$ cat config.mk
export PLATFORM = asap7
export DESIGN_NAME = reg_share_arbiter
export DESIGN_NICKNAME = d
export VERILOG_FILES = /design/src/rtl/reg_share_arbiter.sv
export SDC_FILE = /design/constraint.sdc
export NUM_CORES = 1
export LEC_CHECK = 0
export BUFFER_PORTS_ARGS = -buffer_cell BUFx2_ASAP7_75t_R
export CAP_MARGIN = 30
export CORE_MARGIN = 2.5
export CORE_UTILIZATION = 45
export CORNER = TC
export CTS_BUF_LIST = BUFx8_ASAP7_75t_R BUFx16f_ASAP7_75t_R
export DETAILED_ROUTE_END_ITERATION = 8
export MAX_ROUTING_LAYER = M5
export PLACE_DENSITY = 0.76
export SLEW_MARGIN = 10
export SYNTH_ARGS = -nofsm -noshare
export SYNTH_HDL_FRONTEND = slang
export SYNTH_SLANG_ARGS = --single-unit
$ cat constraint.sdc
# times in ps, capacitances in fF
create_clock -name clk -period 290 [get_ports clk]
set_clock_uncertainty 10 [all_clocks]
set_input_delay 29 -clock clk [delete_from_list [all_inputs] [get_ports clk]]
set_output_delay 29 -clock clk [all_outputs]
set_load 1 [all_outputs]
$ cat src/rtl/reg_share_arbiter.sv
// Round-robin arbiter that shares one W-bit register between two 4-phase req/ack ports.
// Each port can read or write the register. Accesses are serialised, and read data is returned on rdata.
module reg_share_arbiter #(
    parameter int W = 16
) (
    input  logic         clk,
    input  logic         rst_n,
    input  logic         req0,
    input  logic         wr0,
    input  logic [W-1:0] wdata0,
    output logic         ack0,
    input  logic         req1,
    input  logic         wr1,
    input  logic [W-1:0] wdata1,
    output logic         ack1,
    output logic [W-1:0] rdata,
    output logic [W-1:0] reg_q,
    output logic         busy,
    output logic         owner
);

    typedef enum logic [1:0] {
        ST_IDLE    = 2'd0,
        ST_ACCESS  = 2'd1,
        ST_RELEASE = 2'd2
    } state_t;

    state_t         r_state;
    state_t         w_next;
    logic           r_owner;
    logic [W-1:0]   r_reg;
    logic [W-1:0]   r_rdata;

    logic           w_req_own;
    logic           w_wr_own;
    logic [W-1:0]   w_wdata_own;

    assign w_req_own   = r_owner ? req1   : req0;
    assign w_wr_own    = r_owner ? wr1    : wr0;
    assign w_wdata_own = r_owner ? wdata1 : wdata0;

    // NOTE: sequential state uses non-blocking assignments so every flop samples pre-edge values.
    always_ff @(posedge clk) begin
        if (!rst_n) begin
            r_state <= ST_IDLE;
        end else begin
            r_state <= w_next;
        end
    end

    always_comb begin
        w_next = r_state;
        case (r_state)
            ST_IDLE:    if (req0 || req1) w_next = ST_ACCESS;
            ST_ACCESS:  w_next = ST_RELEASE;
            ST_RELEASE: if (!w_req_own) w_next = ST_IDLE;
            default:    w_next = ST_IDLE;
        endcase
    end

    // The grant is taken in IDLE. Under contention the port that was not served last wins.
    always_ff @(posedge clk) begin
        if (!rst_n) begin
            r_owner <= 1'b1;
            r_reg   <= '0;
            r_rdata <= '0;
        end else begin
            if (r_state == ST_IDLE && (req0 || req1)) begin
                r_owner <= (req0 && req1) ? ~r_owner : req1;
            end
            if (r_state == ST_ACCESS) begin
                if (w_wr_own) begin
                    r_reg <= w_wdata_own;
                end else begin
                    r_rdata <= r_reg;
                end
            end
        end
    end

    // NOTE: every output gets a default first, so this block cannot infer a latch.
    always_comb begin
        ack0 = 1'b0;
        ack1 = 1'b0;
        busy = (r_state != ST_IDLE);
        if (r_state == ST_RELEASE) begin
            ack0 = ~r_owner;
            ack1 = r_owner;
        end
    end

    assign rdata = r_rdata;
    assign reg_q = r_reg;
    assign owner = r_owner;

endmodule

# Word level (Yosys, flattened, before mapping)
# Cells that the tools add are included.
# word_totals
elab_cells,27
inputBits,38
reg_bits,35
# classes
n_eq_ne,4
reduce_logical,8
bitwise_logic,2
n_mux,9
# ops
op,count
2-to-1 mux 16 bit,1
case mux 2 bit (3 select lines),1
AND reduction 2 bit,3
2-to-1 mux 1 bit,5
2-to-1 mux 2 bit,2
inequality test 2 bit (second input constant),2
equality test 2 x 1 -> 1 bit (second input constant),1
equality test 2 bit (second input constant),1
logical AND 1 bit,2
zero test 2 bit,1
inverter 1 bit,2
nonzero test 2 bit,1
logical OR 1 bit,1

# Longest topological paths before layout
# Gate-level depths: netlist (run 1).
# logic_depth
ltp_word,3
depth_mapped,6
mapped_depth_nobuf,4

# Worst setup path after synthesis (run 1)
# OpenSTA, ideal clock, no wires.
# synth_path
path_type,register to register
from,reg r_owner (netlist: owner)
to,reg r_reg[10] (netlist: reg_q[10])
setup_slack_ps,53.6
stages_incl_launch_ff,6
period_less_slack_ps,236.4
setup_time_ps,20.1
arrival_time_ps,206.3
path_cell_list,DFFHQNx1 > AND2x2 > AO21x2 > NAND2x1 > BUFx3 > OA211x2
# synth_between
elab_chain_len,2
elab_cells_between_ends,3
classes_between,2 x mux; 1 x reduce/logical
# synth_lines
element,line_no,source
from (decl),30,logic r_owner;
from (signal assigned),69,r_owner <= (req0 && req1) ? ~r_owner : req1;
2-to-1 mux 1 bit,39,assign w_wr_own = r_owner ? wr1 : wr0;
AND reduction 2 bit (no line),n/a,
to (signal assigned),73,r_reg <= w_wdata_own;
to (decl),31,logic [W-1:0] r_reg;
# Parallel ways exist; a longest one is shown, timed or not.
# A chain may end at the register's enable or synchronous reset.

# Worst setup path in the final report (run 1)
# layout_path
from,reg r_state[0]
to,reg r_reg[7] (netlist: reg_q[7])
# layout_between
elab_chain_len,2
# layout_lines
element,line_no,source
from (decl),28,state_t r_state;
from (signal assigned),47,r_state <= w_next;
equality test 2 x 1 -> 1 bit,71,if (r_state == ST_ACCESS) begin
AND reduction 2 bit (no line),n/a,
# No other way between the ends.

==> results of run 1 <==
==> routing by layer <==
layer | wire length (um) | vias to the layer above
M1 | - | 813
M2 | 215 | 939
M3 | 233 | 117
M4 | 103 | 42
M5 | 55 | 0
M6 | 0 | 0
M7 | 0 | -
==> area by class of cell <==
cell class                 count  share of cell area
multi-input combinational    114               0.358
sequential                    35               0.327
timing repair buffer          77               0.182
inverter                      37              0.0528
tap                           52              0.0486
clock buffer                   5              0.0280
clock inverter                 3             0.00467
==> power by group through the flow <==
stage,registers (W),logic (W),clock network [W]
finish,0.000167,0.0000983,0.000110
global route,0.000168,0.000104,0.000115
CTS,0.000168,0.0000996,0.000110
detailed placement,0.000172,0.0000993,0
global placement,0.000172,0.0000988,0
floorplan,0.000170,0.0000754,0
==> cells by family after synthesis <==
| group | share of synthesized area |
|---|---|
| AOI/OAI and AO/OA | 0.289 |
| buffers and inverters | 0.122 |
| DFF | 0.419 |
| and+or+nand+nor | 0.169 |
==> state kept, by name (all words and copies together) (netlist names) <==
name and count:
reg_q 16, owner 1, r_state 2, rdata 16
==> through the flow <==
stage	power (W)	hold slack (ps)	cells	cell area [um^2]	utilization
after floorplan	0.000246	36.3	202	24.3	-
after global placement	0.000270	64.8	315	30.2	0.590
after detailed placement	0.000271	64.5	315	30.2	0.590
after CTS	0.000377	13.8	323	31.2	0.610
after global routing	0.000387	13.6	323	31.2	0.610
final	0.000375	13.9	323	31.2	0.610
==> worst paths after layout <==
check | endpoint | slack, ps | start | cells past startpoint
setup / recovery | reg_q[7] | 34 | r_state[0] | 4
hold / removal | r_state[0] | 14 | req1 | 3
hold reg to reg | rdata[3] | 66 | rdata[3] | 2
setup reg to reg | reg_q[7] | 34 | r_state[0] | 4
==> cells in the final DEF (no fill, tap or decap), drive strengths merged <==
cell     n
INV     40
OR3     16
AO21    34
BUF     82
OA21     2
AND2    19
OA211   33
AND3     5
NAND2    3
NOR2     1
AND4     1
DFFHQN  35
==> critical path, delay by kind of cell, from the launching register on <==
| kind | cells | cell delay (ps) |
|---|---|---|
| and+or+nand+nor | 2 | 86 |
| buffers and inverters | 1 | 19 |
| DFF | 1 | 80 |
| AOI/OAI and AO/OA | 1 | 45 |
==> impl_metrics.xml, run 1 <==
<?xml version="1.0" encoding="UTF-8"?>
<metrics>
  <group name="layout">
    <metric name="regArea" unit="um^2">10.2</metric>
    <metric name="area_growth_syn_to_layout" unit="%">28.3</metric>
    <metric name="multi_input_comb_area" unit="um^2">11.2</metric>
    <metric name="n_antenna_cell" unit="">0</metric>
    <metric name="filler_cell_count" unit="">285</metric>
    <metric name="final_nets" unit="">308</metric>
    <metric name="post_route_cells_drive_above_1_share" unit="">0.520</metric>
  </group>
  <group name="synth">
    <metric name="syn_nets" unit="">240</metric>
    <metric name="synthesized_instance_count" unit="">202</metric>
    <metric name="synth_area" unit="um^2">24.3</metric>
    <metric name="async_sr_flop_fraction" unit="">0</metric>
    <metric name="ys_seq_elements" unit="">35</metric>
    <metric name="yosysMostFrequentCell" unit="">INVx1_ASAP7_75t_R</metric>
    <metric name="synth_top_area_cell" unit="">DFFHQNx1_ASAP7_75t_R</metric>
    <metric name="post_synth_most_frequent_cells" unit="">INVx1_ASAP7_75t_R, DFFHQNx1_ASAP7_75t_R, AO21x1_ASAP7_75t_R, OA211x2_ASAP7_75t_R, AND2x2_ASAP7_75t_R</metric>
    <metric name="netlist-cell-type-count" unit="">19</metric>
    <metric name="synth_top_cells_by_area" unit="">DFFHQNx1_ASAP7_75t_R, OA211x2_ASAP7_75t_R, AO21x1_ASAP7_75t_R</metric>
    <metric name="area_share_of_the_largest_cell_type_after_synthesis" unit="">0.419</metric>
    <metric name="sequential_share_of_the_synthesized_area" unit="">0.419</metric>
    <metric name="postSynth.topFlopCell" unit="">DFFHQNx1_ASAP7_75t_R</metric>
    <metric name="synth_area_per_cell" unit="um^2">0.121</metric>
    <metric name="synthesis.yosys.warnings" unit="">1</metric>
  </group>
  <group name="job">
    <metric name="maxCapViolCount" unit="">0</metric>
  </group>
  <group name="clocking">
    <metric name="cts.root.buffer_cell" unit="">BUFx8_ASAP7_75t_R</metric>
    <metric name="tritoncts" unit="">done</metric>
    <metric name="hold_buffers" unit="">0</metric>
    <metric name="numClockSinks" unit="">35</metric>
    <metric name="cts_made_buffers" unit="">5</metric>
    <metric name="clk_pin_slew" unit="ps">14</metric>
    <metric name="post-cts-setup-buffer-count" unit="">0</metric>
    <metric name="max-clock-path-buffers" unit="">2</metric>
    <metric name="cts_resized" unit="">0</metric>
    <metric name="clk-insertion-delay-late" unit="ps">47</metric>
    <metric name="htree_num_levels" unit="">2</metric>
  </group>
  <group name="global_route">
    <metric name="global_route.usage.m2" unit="">0.0861</metric>
    <metric name="globalRoutem4Util" unit="">0.0440</metric>
    <metric name="m3_grt_util" unit="">0.0800</metric>
    <metric name="grt_util_all_layers" unit="">0.0622</metric>
    <metric name="grt_max_degree" unit="">36</metric>
    <metric name="aggregate_global_routing_overflow" unit="">0</metric>
    <metric name="first_global_vias" unit="">1825</metric>
    <metric name="grt_most_used_layer" unit="">M2</metric>
    <metric name="grt_pass1_wl" unit="um">914</metric>
  </group>
  <group name="die">
    <metric name="core_region_area" unit="um^2">51.2</metric>
    <metric name="floorplan.die.width" unit="um">12.4</metric>
    <metric name="fp-row-count" unit="">26</metric>
    <metric name="num_io_pins" unit="">74</metric>
    <metric name="die_height" unit="um">12.4</metric>
    <metric name="fp.dieArea" unit="um^2">153</metric>
    <metric name="effective_utilization_at_floorplan" unit="">0.476</metric>
  </group>
  <group name="worst_hold_path">
    <metric name="hp-class" unit="">input port to flip-flop</metric>
  </group>
  <group name="route">
    <metric name="wire_per_inst" unit="um">1.88</metric>
    <metric name="first_pass_iters" unit="">4</metric>
    <metric name="wirelength" unit="um">607</metric>
    <metric name="via_per_inst" unit="">5.92</metric>
    <metric name="vias" unit="">1911</metric>
    <metric name="first_iter_violations" unit="">67</metric>
    <metric name="antenna_left" unit="">0</metric>
    <metric name="route.detailed.drc" unit="">0</metric>
  </group>
  <group name="timing">
    <metric name="timing.slew.headroom" unit="">0.691</metric>
    <metric name="max_freq" unit="MHz">3910</metric>
    <metric name="finalSetupTns" unit="ps">0</metric>
    <metric name="final_max_slew_viol_count" unit="">0</metric>
    <metric name="report.final.hold_viol_count" unit="">0</metric>
    <metric name="fin_crit" unit="ps">256</metric>
    <metric name="post-route-period-util" unit="">0.881</metric>
    <metric name="report.final.setup_viol" unit="">0</metric>
    <metric name="tightestPinTransition" unit="ps">98.9</metric>
    <metric name="grt_setup_unrepaired" unit="">no</metric>
    <metric name="post-route-worst-setup-slack" unit="ps">34.4</metric>
  </group>
  <group name="power_and_ir_drop">
    <metric name="ir_worst_vdd" unit="uV">3360</metric>
    <metric name="power.share.combinational" unit="">0.262</metric>
    <metric name="total_switching_power" unit="W">0.0000990</metric>
    <metric name="p_int" unit="W">0.000276</metric>
    <metric name="power.static_leakage" unit="nW">29.6</metric>
    <metric name="seq_power_share" unit="">0.446</metric>
    <metric name="power-per-cell-area" unit="nW/um^2">12000</metric>
    <metric name="switching_share" unit="">0.264</metric>
    <metric name="clock_power_share" unit="">0.292</metric>
  </group>
  <group name="critical_path">
    <metric name="crit_fanout" unit="">18</metric>
    <metric name="setup.worst_path.start_class" unit="">flip-flop</metric>
    <metric name="crit_path_end_kind" unit="">flip-flop</metric>
    <metric name="critical_path_class" unit="">flip-flop to flip-flop</metric>
    <metric name="cp_cell_sequence" unit="">INVx3, AND2x4, NAND2x1, OA211x2</metric>
    <metric name="cp_slowest_cell" unit="">DFFHQNx1_ASAP7_75t_R</metric>
    <metric name="cp_data_arrival_time" unit="ps">280</metric>
    <metric name="worst_ep_required_time" unit="ps">315</metric>
    <metric name="cp_peak_stage_delay" unit="ps">80</metric>
  </group>
  <group name="placement">
    <metric name="hpwl" unit="um">488</metric>
    <metric name="dp_slack" unit="ps">31.7</metric>
    <metric name="portBuffers" unit="">73</metric>
    <metric name="finalWeightedCongestion" unit="">0.534</metric>
  </group>
  <group name="status">
    <metric name="status" unit="">finished clean</metric>
  </group>
</metrics>
No activity file was read; power rests on OpenSTA's default activity.
==> run 2: changes to the inputs <==
==> constraint.sdc (replaced) <==
# times in ps, capacitances in fF
create_clock -name clk -period 290 [get_ports clk]
set_clock_uncertainty 10 [all_clocks]
set_input_delay 87 -clock clk [delete_from_list [all_inputs] [get_ports clk]]
set_output_delay 87 -clock clk [all_outputs]
set_load 1 [all_outputs]
==> impl_metrics.xml, run 2 (same netlist as run 1, synthesis figures left out) <==
<?xml version="1.0" encoding="UTF-8"?>
<metrics>
  <group name="clocking">
    <metric name="cts_made_buffers" unit="">5</metric>
    <metric name="clk-insertion-delay-late" unit="ps">47</metric>
    <metric name="cts_resized" unit="">0</metric>
    <metric name="tritoncts" unit="">done</metric>
    <metric name="numClockSinks" unit="">35</metric>
    <metric name="hold_buffers" unit="">0</metric>
    <metric name="cts.root.buffer_cell" unit="">BUFx8_ASAP7_75t_R</metric>
    <metric name="htree_num_levels" unit="">2</metric>
    <metric name="max-clock-path-buffers" unit="">2</metric>
    <metric name="clk_pin_slew" unit="ps">15</metric>
  </group>
  <group name="timing">
    <metric name="hold_slack" unit="ps">65.7</metric>
    <metric name="fin_crit" unit="ps">287</metric>
    <metric name="report.final.setup_viol" unit="">0</metric>
    <metric name="grt_setup_unrepaired" unit="">yes</metric>
    <metric name="final_max_slew_viol_count" unit="">0</metric>
    <metric name="report.final.hold_viol_count" unit="">0</metric>
    <metric name="post-route-worst-setup-slack" unit="ps">3.01</metric>
    <metric name="post-route-period-util" unit="">0.990</metric>
    <metric name="timing.slew.headroom" unit="">0.694</metric>
    <metric name="tightestPinTransition" unit="ps">98.0</metric>
    <metric name="finalSetupTns" unit="ps">0</metric>
    <metric name="max_freq" unit="MHz">3480</metric>
  </group>
  <group name="layout">
    <metric name="layout_common_cells" unit="">BUFx2_ASAP7_75t_R, INVx1_ASAP7_75t_R, DFFHQNx1_ASAP7_75t_R</metric>
    <metric name="final_util" unit="">0.617</metric>
    <metric name="multi_input_comb_area" unit="um^2">11.2</metric>
    <metric name="area_growth_syn_to_layout" unit="%">29.7</metric>
    <metric name="regArea" unit="um^2">10.2</metric>
    <metric name="filler_cell_count" unit="">304</metric>
    <metric name="final_nets" unit="">312</metric>
    <metric name="n_antenna_cell" unit="">0</metric>
    <metric name="post_route_cells_drive_above_1_share" unit="">0.527</metric>
    <metric name="layout_commonest_cell" unit="">BUFx2_ASAP7_75t_R</metric>
  </group>
  <group name="power_and_ir_drop">
    <metric name="post-layout-total-power" unit="W">0.000378</metric>
    <metric name="ir_worst_vdd" unit="uV">2960</metric>
    <metric name="power.static_leakage" unit="nW">30.1</metric>
    <metric name="power-per-cell-area" unit="nW/um^2">12000</metric>
  </group>
  <group name="route">
    <metric name="via_per_inst" unit="">5.96</metric>
    <metric name="wire_per_inst" unit="um">1.87</metric>
    <metric name="antenna_left" unit="">0</metric>
    <metric name="wirelength" unit="um">612</metric>
    <metric name="first_iter_violations" unit="">44</metric>
    <metric name="route.detailed.drc" unit="">0</metric>
    <metric name="first_pass_iters" unit="">4</metric>
    <metric name="vias" unit="">1950</metric>
  </group>
  <group name="critical_path">
    <metric name="crit_fanout" unit="">13</metric>
    <metric name="worst_ep_required_time" unit="ps">193</metric>
    <metric name="critical_path_class" unit="">flip-flop to primary output</metric>
    <metric name="setup.worst_path.start_class" unit="">flip-flop</metric>
    <metric name="cp_data_arrival_time" unit="ps">190</metric>
    <metric name="crit_path_end_kind" unit="">primary output</metric>
  </group>
  <group name="die">
    <metric name="num_io_pins" unit="">74</metric>
    <metric name="fp.dieArea" unit="um^2">153</metric>
    <metric name="die_height" unit="um">12.4</metric>
    <metric name="effective_utilization_at_floorplan" unit="">0.476</metric>
    <metric name="core_region_area" unit="um^2">51.2</metric>
    <metric name="floorplan.die.width" unit="um">12.4</metric>
    <metric name="fp-row-count" unit="">26</metric>
  </group>
  <group name="global_route">
    <metric name="aggregate_global_routing_overflow" unit="">0</metric>
    <metric name="global_route.usage.m2" unit="">0.0908</metric>
    <metric name="grt_max_degree" unit="">36</metric>
    <metric name="grt_util_all_layers" unit="">0.0625</metric>
    <metric name="first_global_vias" unit="">1835</metric>
    <metric name="grt_most_used_layer" unit="">M2</metric>
    <metric name="m3_grt_util" unit="">0.0794</metric>
    <metric name="grt_pass1_wl" unit="um">925</metric>
    <metric name="globalRoutem4Util" unit="">0.0398</metric>
  </group>
  <group name="placement">
    <metric name="hpwl" unit="um">496</metric>
    <metric name="dp_slack" unit="ps">7.20</metric>
    <metric name="portBuffers" unit="">73</metric>
    <metric name="finalWeightedCongestion" unit="">0.529</metric>
  </group>
  <group name="status">
    <metric name="status" unit="">finished clean</metric>
  </group>
  <group name="job">
    <metric name="maxCapViolCount" unit="">0</metric>
  </group>
  <group name="worst_hold_path">
    <metric name="hp-class" unit="">flip-flop to flip-flop</metric>
  </group>
</metrics>
run 2: per-stage QoR:
step	instance area [um^2]	std cells
finish	31.6	327
global route	31.6	327
CTS	31.5	326
detailed placement	30.5	318
global placement	30.5	318
floorplan	24.3	202
run 2: what timing repair did:
item                                   4_1_cts  5_1_grt
endpoints found under the hold margin        0        0
setup endpoints to repair                    0        3
setup buffers                                0        1
run 2: layout make-up:
type | instances | share of cell area
multi-input combinational | 114 | 0.354
timing repair buffer | 81 | 0.191
tap | 52 | 0.0480
clock buffer | 5 | 0.0277
clock inverter | 3 | 0.00462
sequential | 35 | 0.323
inverter | 37 | 0.0522
run 2: worst paths after layout:
check	from	endpoint	slack [ps]	cells past startpoint
worst max register to register	r_state[0]	reg_q[6]	33	4
worst max-delay path	owner	ack0	3	3
worst min register to register	rdata[1]	rdata[1]	66	2
worst min-delay path	rdata[1]	rdata[1]	66	2
run 2: worst max-delay path: stages (launching register included):
cell                  delay, ps
DFFHQNx1_ASAP7_75t_R         62
BUFx3_ASAP7_75t_R            34
AND3x1_ASAP7_75t_R           28
BUFx2_ASAP7_75t_R            20
run 2: where the power goes:
group	switching (W)	total (W)	leakage, nW	internal [W]
clock network	0.0000489	0.000110	1.30	0.0000607
logic	0.0000459	0.000101	21.0	0.0000546
registers	0.00000471	0.000168	7.79	0.000163
run 2: metal layers:
layer	up-vias	wire (um)
M7	-	0
M5	0	58
M2	969	216
M3	117	237
M1	821	-
M4	43	99
M6	0	0
==> run 3: changes to the inputs <==
==> constraint.sdc (replaced) <==
# times in ps, capacitances in fF
create_clock -name clk -period 320 [get_ports clk]
set_clock_uncertainty 10 [all_clocks]
set_input_delay 96 -clock clk [delete_from_list [all_inputs] [get_ports clk]]
set_output_delay 96 -clock clk [all_outputs]
set_load 1 [all_outputs]
==> impl_metrics.xml, run 3 (same netlist as run 1, synthesis figures left out) <==
<?xml version="1.0" encoding="UTF-8"?>
<metrics>
  <group name="clocking">
    <metric name="cts_made_buffers" unit="">5</metric>
    <metric name="clk-insertion-delay-late" unit="ps">47</metric>
    <metric name="hold_buffers" unit="">0</metric>
    <metric name="clk_pin_slew" unit="ps">14</metric>
    <metric name="max-clock-path-buffers" unit="">2</metric>
    <metric name="cts.root.buffer_cell" unit="">BUFx8_ASAP7_75t_R</metric>
    <metric name="htree_num_levels" unit="">2</metric>
    <metric name="numClockSinks" unit="">35</metric>
    <metric name="tritoncts" unit="">done</metric>
  </group>
  <group name="worst_hold_path">
    <metric name="min-delay-start" unit="">rdata[6]</metric>
    <metric name="hp-class" unit="">flip-flop to flip-flop</metric>
    <metric name="worst_hold_path.endpoint" unit="">rdata[6]</metric>
    <metric name="whs_path_depth" unit="">2</metric>
  </group>
  <group name="timing">
    <metric name="tightestPinTransition" unit="ps">98.1</metric>
    <metric name="post-route-period-util" unit="">0.951</metric>
    <metric name="report.final.hold_viol_count" unit="">0</metric>
    <metric name="hold_slack" unit="ps">65.8</metric>
    <metric name="finalSetupTns" unit="ps">0</metric>
    <metric name="final_max_slew_viol_count" unit="">0</metric>
    <metric name="grt_setup_unrepaired" unit="">no</metric>
    <metric name="fin_crit" unit="ps">304</metric>
    <metric name="report.final.setup_viol" unit="">0</metric>
    <metric name="timing.slew.headroom" unit="">0.693</metric>
    <metric name="max_freq" unit="MHz">3290</metric>
  </group>
  <group name="die">
    <metric name="effective_utilization_at_floorplan" unit="">0.476</metric>
    <metric name="floorplan.die.width" unit="um">12.4</metric>
    <metric name="die_height" unit="um">12.4</metric>
    <metric name="fp.dieArea" unit="um^2">153</metric>
    <metric name="core_region_area" unit="um^2">51.2</metric>
    <metric name="fp-row-count" unit="">26</metric>
    <metric name="num_io_pins" unit="">74</metric>
  </group>
  <group name="layout">
    <metric name="area_growth_syn_to_layout" unit="%">28.9</metric>
    <metric name="final_nets" unit="">309</metric>
    <metric name="n_antenna_cell" unit="">0</metric>
    <metric name="postLayoutCellArea" unit="um^2">31.4</metric>
    <metric name="layout_common_cells" unit="">BUFx2_ASAP7_75t_R, INVx1_ASAP7_75t_R, DFFHQNx1_ASAP7_75t_R</metric>
    <metric name="filler_cell_count" unit="">302</metric>
    <metric name="post_route_cells_drive_above_1_share" unit="">0.526</metric>
    <metric name="layout_commonest_cell" unit="">BUFx2_ASAP7_75t_R</metric>
  </group>
  <group name="critical_path">
    <metric name="crit_path_end_kind" unit="">primary output</metric>
    <metric name="cp_peak_stage_delay" unit="ps">60</metric>
    <metric name="worst_ep_required_time" unit="ps">214</metric>
    <metric name="critical_path_class" unit="">flip-flop to primary output</metric>
    <metric name="crit-reg2reg-capture" unit="">reg_q[1]</metric>
    <metric name="cp_slowest_cell" unit="">DFFHQNx1_ASAP7_75t_R</metric>
    <metric name="reg2reg_from" unit="">owner</metric>
    <metric name="cp_cell_sequence" unit="">BUFx3, AND3x1, BUFx2</metric>
    <metric name="rrSetupSlack" unit="ps">60</metric>
    <metric name="crit_fanout" unit="">20</metric>
    <metric name="rr_worst_depth" unit="">4</metric>
    <metric name="setup.worst_path.start_class" unit="">flip-flop</metric>
    <metric name="cp_data_arrival_time" unit="ps">198</metric>
  </group>
  <group name="status">
    <metric name="status" unit="">finished clean</metric>
  </group>
  <group name="route">
    <metric name="m3_routed_wirelength" unit="um">247</metric>
    <metric name="wirelength" unit="um">610</metric>
    <metric name="via_per_inst" unit="">5.90</metric>
    <metric name="first_iter_violations" unit="">51</metric>
    <metric name="m2Wirelength" unit="um">213</metric>
    <metric name="first_pass_iters" unit="">3</metric>
    <metric name="vias" unit="">1913</metric>
    <metric name="dr_wl_m4" unit="um">96</metric>
    <metric name="antenna_left" unit="">0</metric>
    <metric name="route.detailed.drc" unit="">0</metric>
    <metric name="wire_per_inst" unit="um">1.88</metric>
  </group>
  <group name="power_and_ir_drop">
    <metric name="power-per-cell-area" unit="nW/um^2">10800</metric>
    <metric name="power.static_leakage" unit="nW">29.8</metric>
    <metric name="ir_worst_vdd" unit="uV">2880</metric>
  </group>
  <group name="global_route">
    <metric name="first_global_vias" unit="">1856</metric>
    <metric name="grt_max_degree" unit="">36</metric>
    <metric name="aggregate_global_routing_overflow" unit="">0</metric>
    <metric name="grt_pass1_wl" unit="um">939</metric>
    <metric name="grt_util_all_layers" unit="">0.0638</metric>
  </group>
  <group name="placement">
    <metric name="hpwl" unit="um">500</metric>
    <metric name="portBuffers" unit="">73</metric>
    <metric name="placement.cell_area" unit="um^2">30.4</metric>
    <metric name="finalWeightedCongestion" unit="">0.530</metric>
  </group>
  <group name="job">
    <metric name="maxCapViolCount" unit="">0</metric>
  </group>
</metrics>
==> run 3: cell types whose count changed in the layout (fill, tap and decap cells not counted), sizes merged <==
cell  delta
BUF      -3
==> run 3: worst max-delay path by stage <==
stage / startpoint / end / cells after the start
3_5_place_dp: wr0 / reg_q[13] / 5
2_1_floorplan: owner / ack1 / 4
5_1_grt: owner / ack0 / 3
6_report: owner / ack0 / 3
3_3_place_gp: wr0 / reg_q[4] / 5
4_1_cts: owner / owner / 3
==> run 3: final cells by class <==
type	instances	area [um^2]	area share
Clock buffer	5	0.875	0.0279
Clock inverter	3	0.146	0.00464
Inverter	37	1.66	0.0529
Multi-Input combinational cell	114	11.2	0.356
Sequential cell	35	10.2	0.325
Tap cell	52	1.52	0.0483
Timing Repair Buffer	78	5.82	0.185
==> run 3: per-stage QoR <==
stage / instances / util / total power, W / setup WS [ps]
3_5_place_dp: 316 / 0.593 / 0.000247 / 16.6
4_1_cts: 324 / 0.613 / 0.000343 / 2.40
6_report: 324 / 0.613 / 0.000340 / 15.7
2_1_floorplan: 202 / - / 0.000223 / 50.3
3_3_place_gp: 316 / 0.593 / 0.000246 / 18.4
5_1_grt: 324 / 0.613 / 0.000353 / 9.17
==> run 3: critical path, delay by kind of cell (launching register included) <==
| family | cells | cell delay [ps] |
|---|---|---|
| and+or+nand+nor | 1 | 31 |
| buffers and inverters | 2 | 58 |
| DFF | 1 | 60 |
==> run 3: power by group <==
part | internal [W] | total (W) | switching (W)
Clock | 0.0000550 | 0.0000981 | 0.0000431
Sequential | 0.000148 | 0.000152 | 0.00000409
Combinational | 0.0000487 | 0.0000904 | 0.0000417
==> run 3: what timing repair did <==
item | 4_1_cts | 5_1_grt
setup buffers | 0 | 0
resized for setup | 0 | 1
setup endpoints to repair | 0 | 2
==> run 3: routing by layer <==
metal / GRT usage / up-vias / part of all wire
M1: - / 815 / -
M2: 0.0929 / 946 / 0.35
M3: 0.0830 / 111 / 0.40
M4: 0.0403 / 41 / 0.16
M5: 0.0277 / 0 / 0.087
M6: - / 0 / 0
M7: - / - / 0
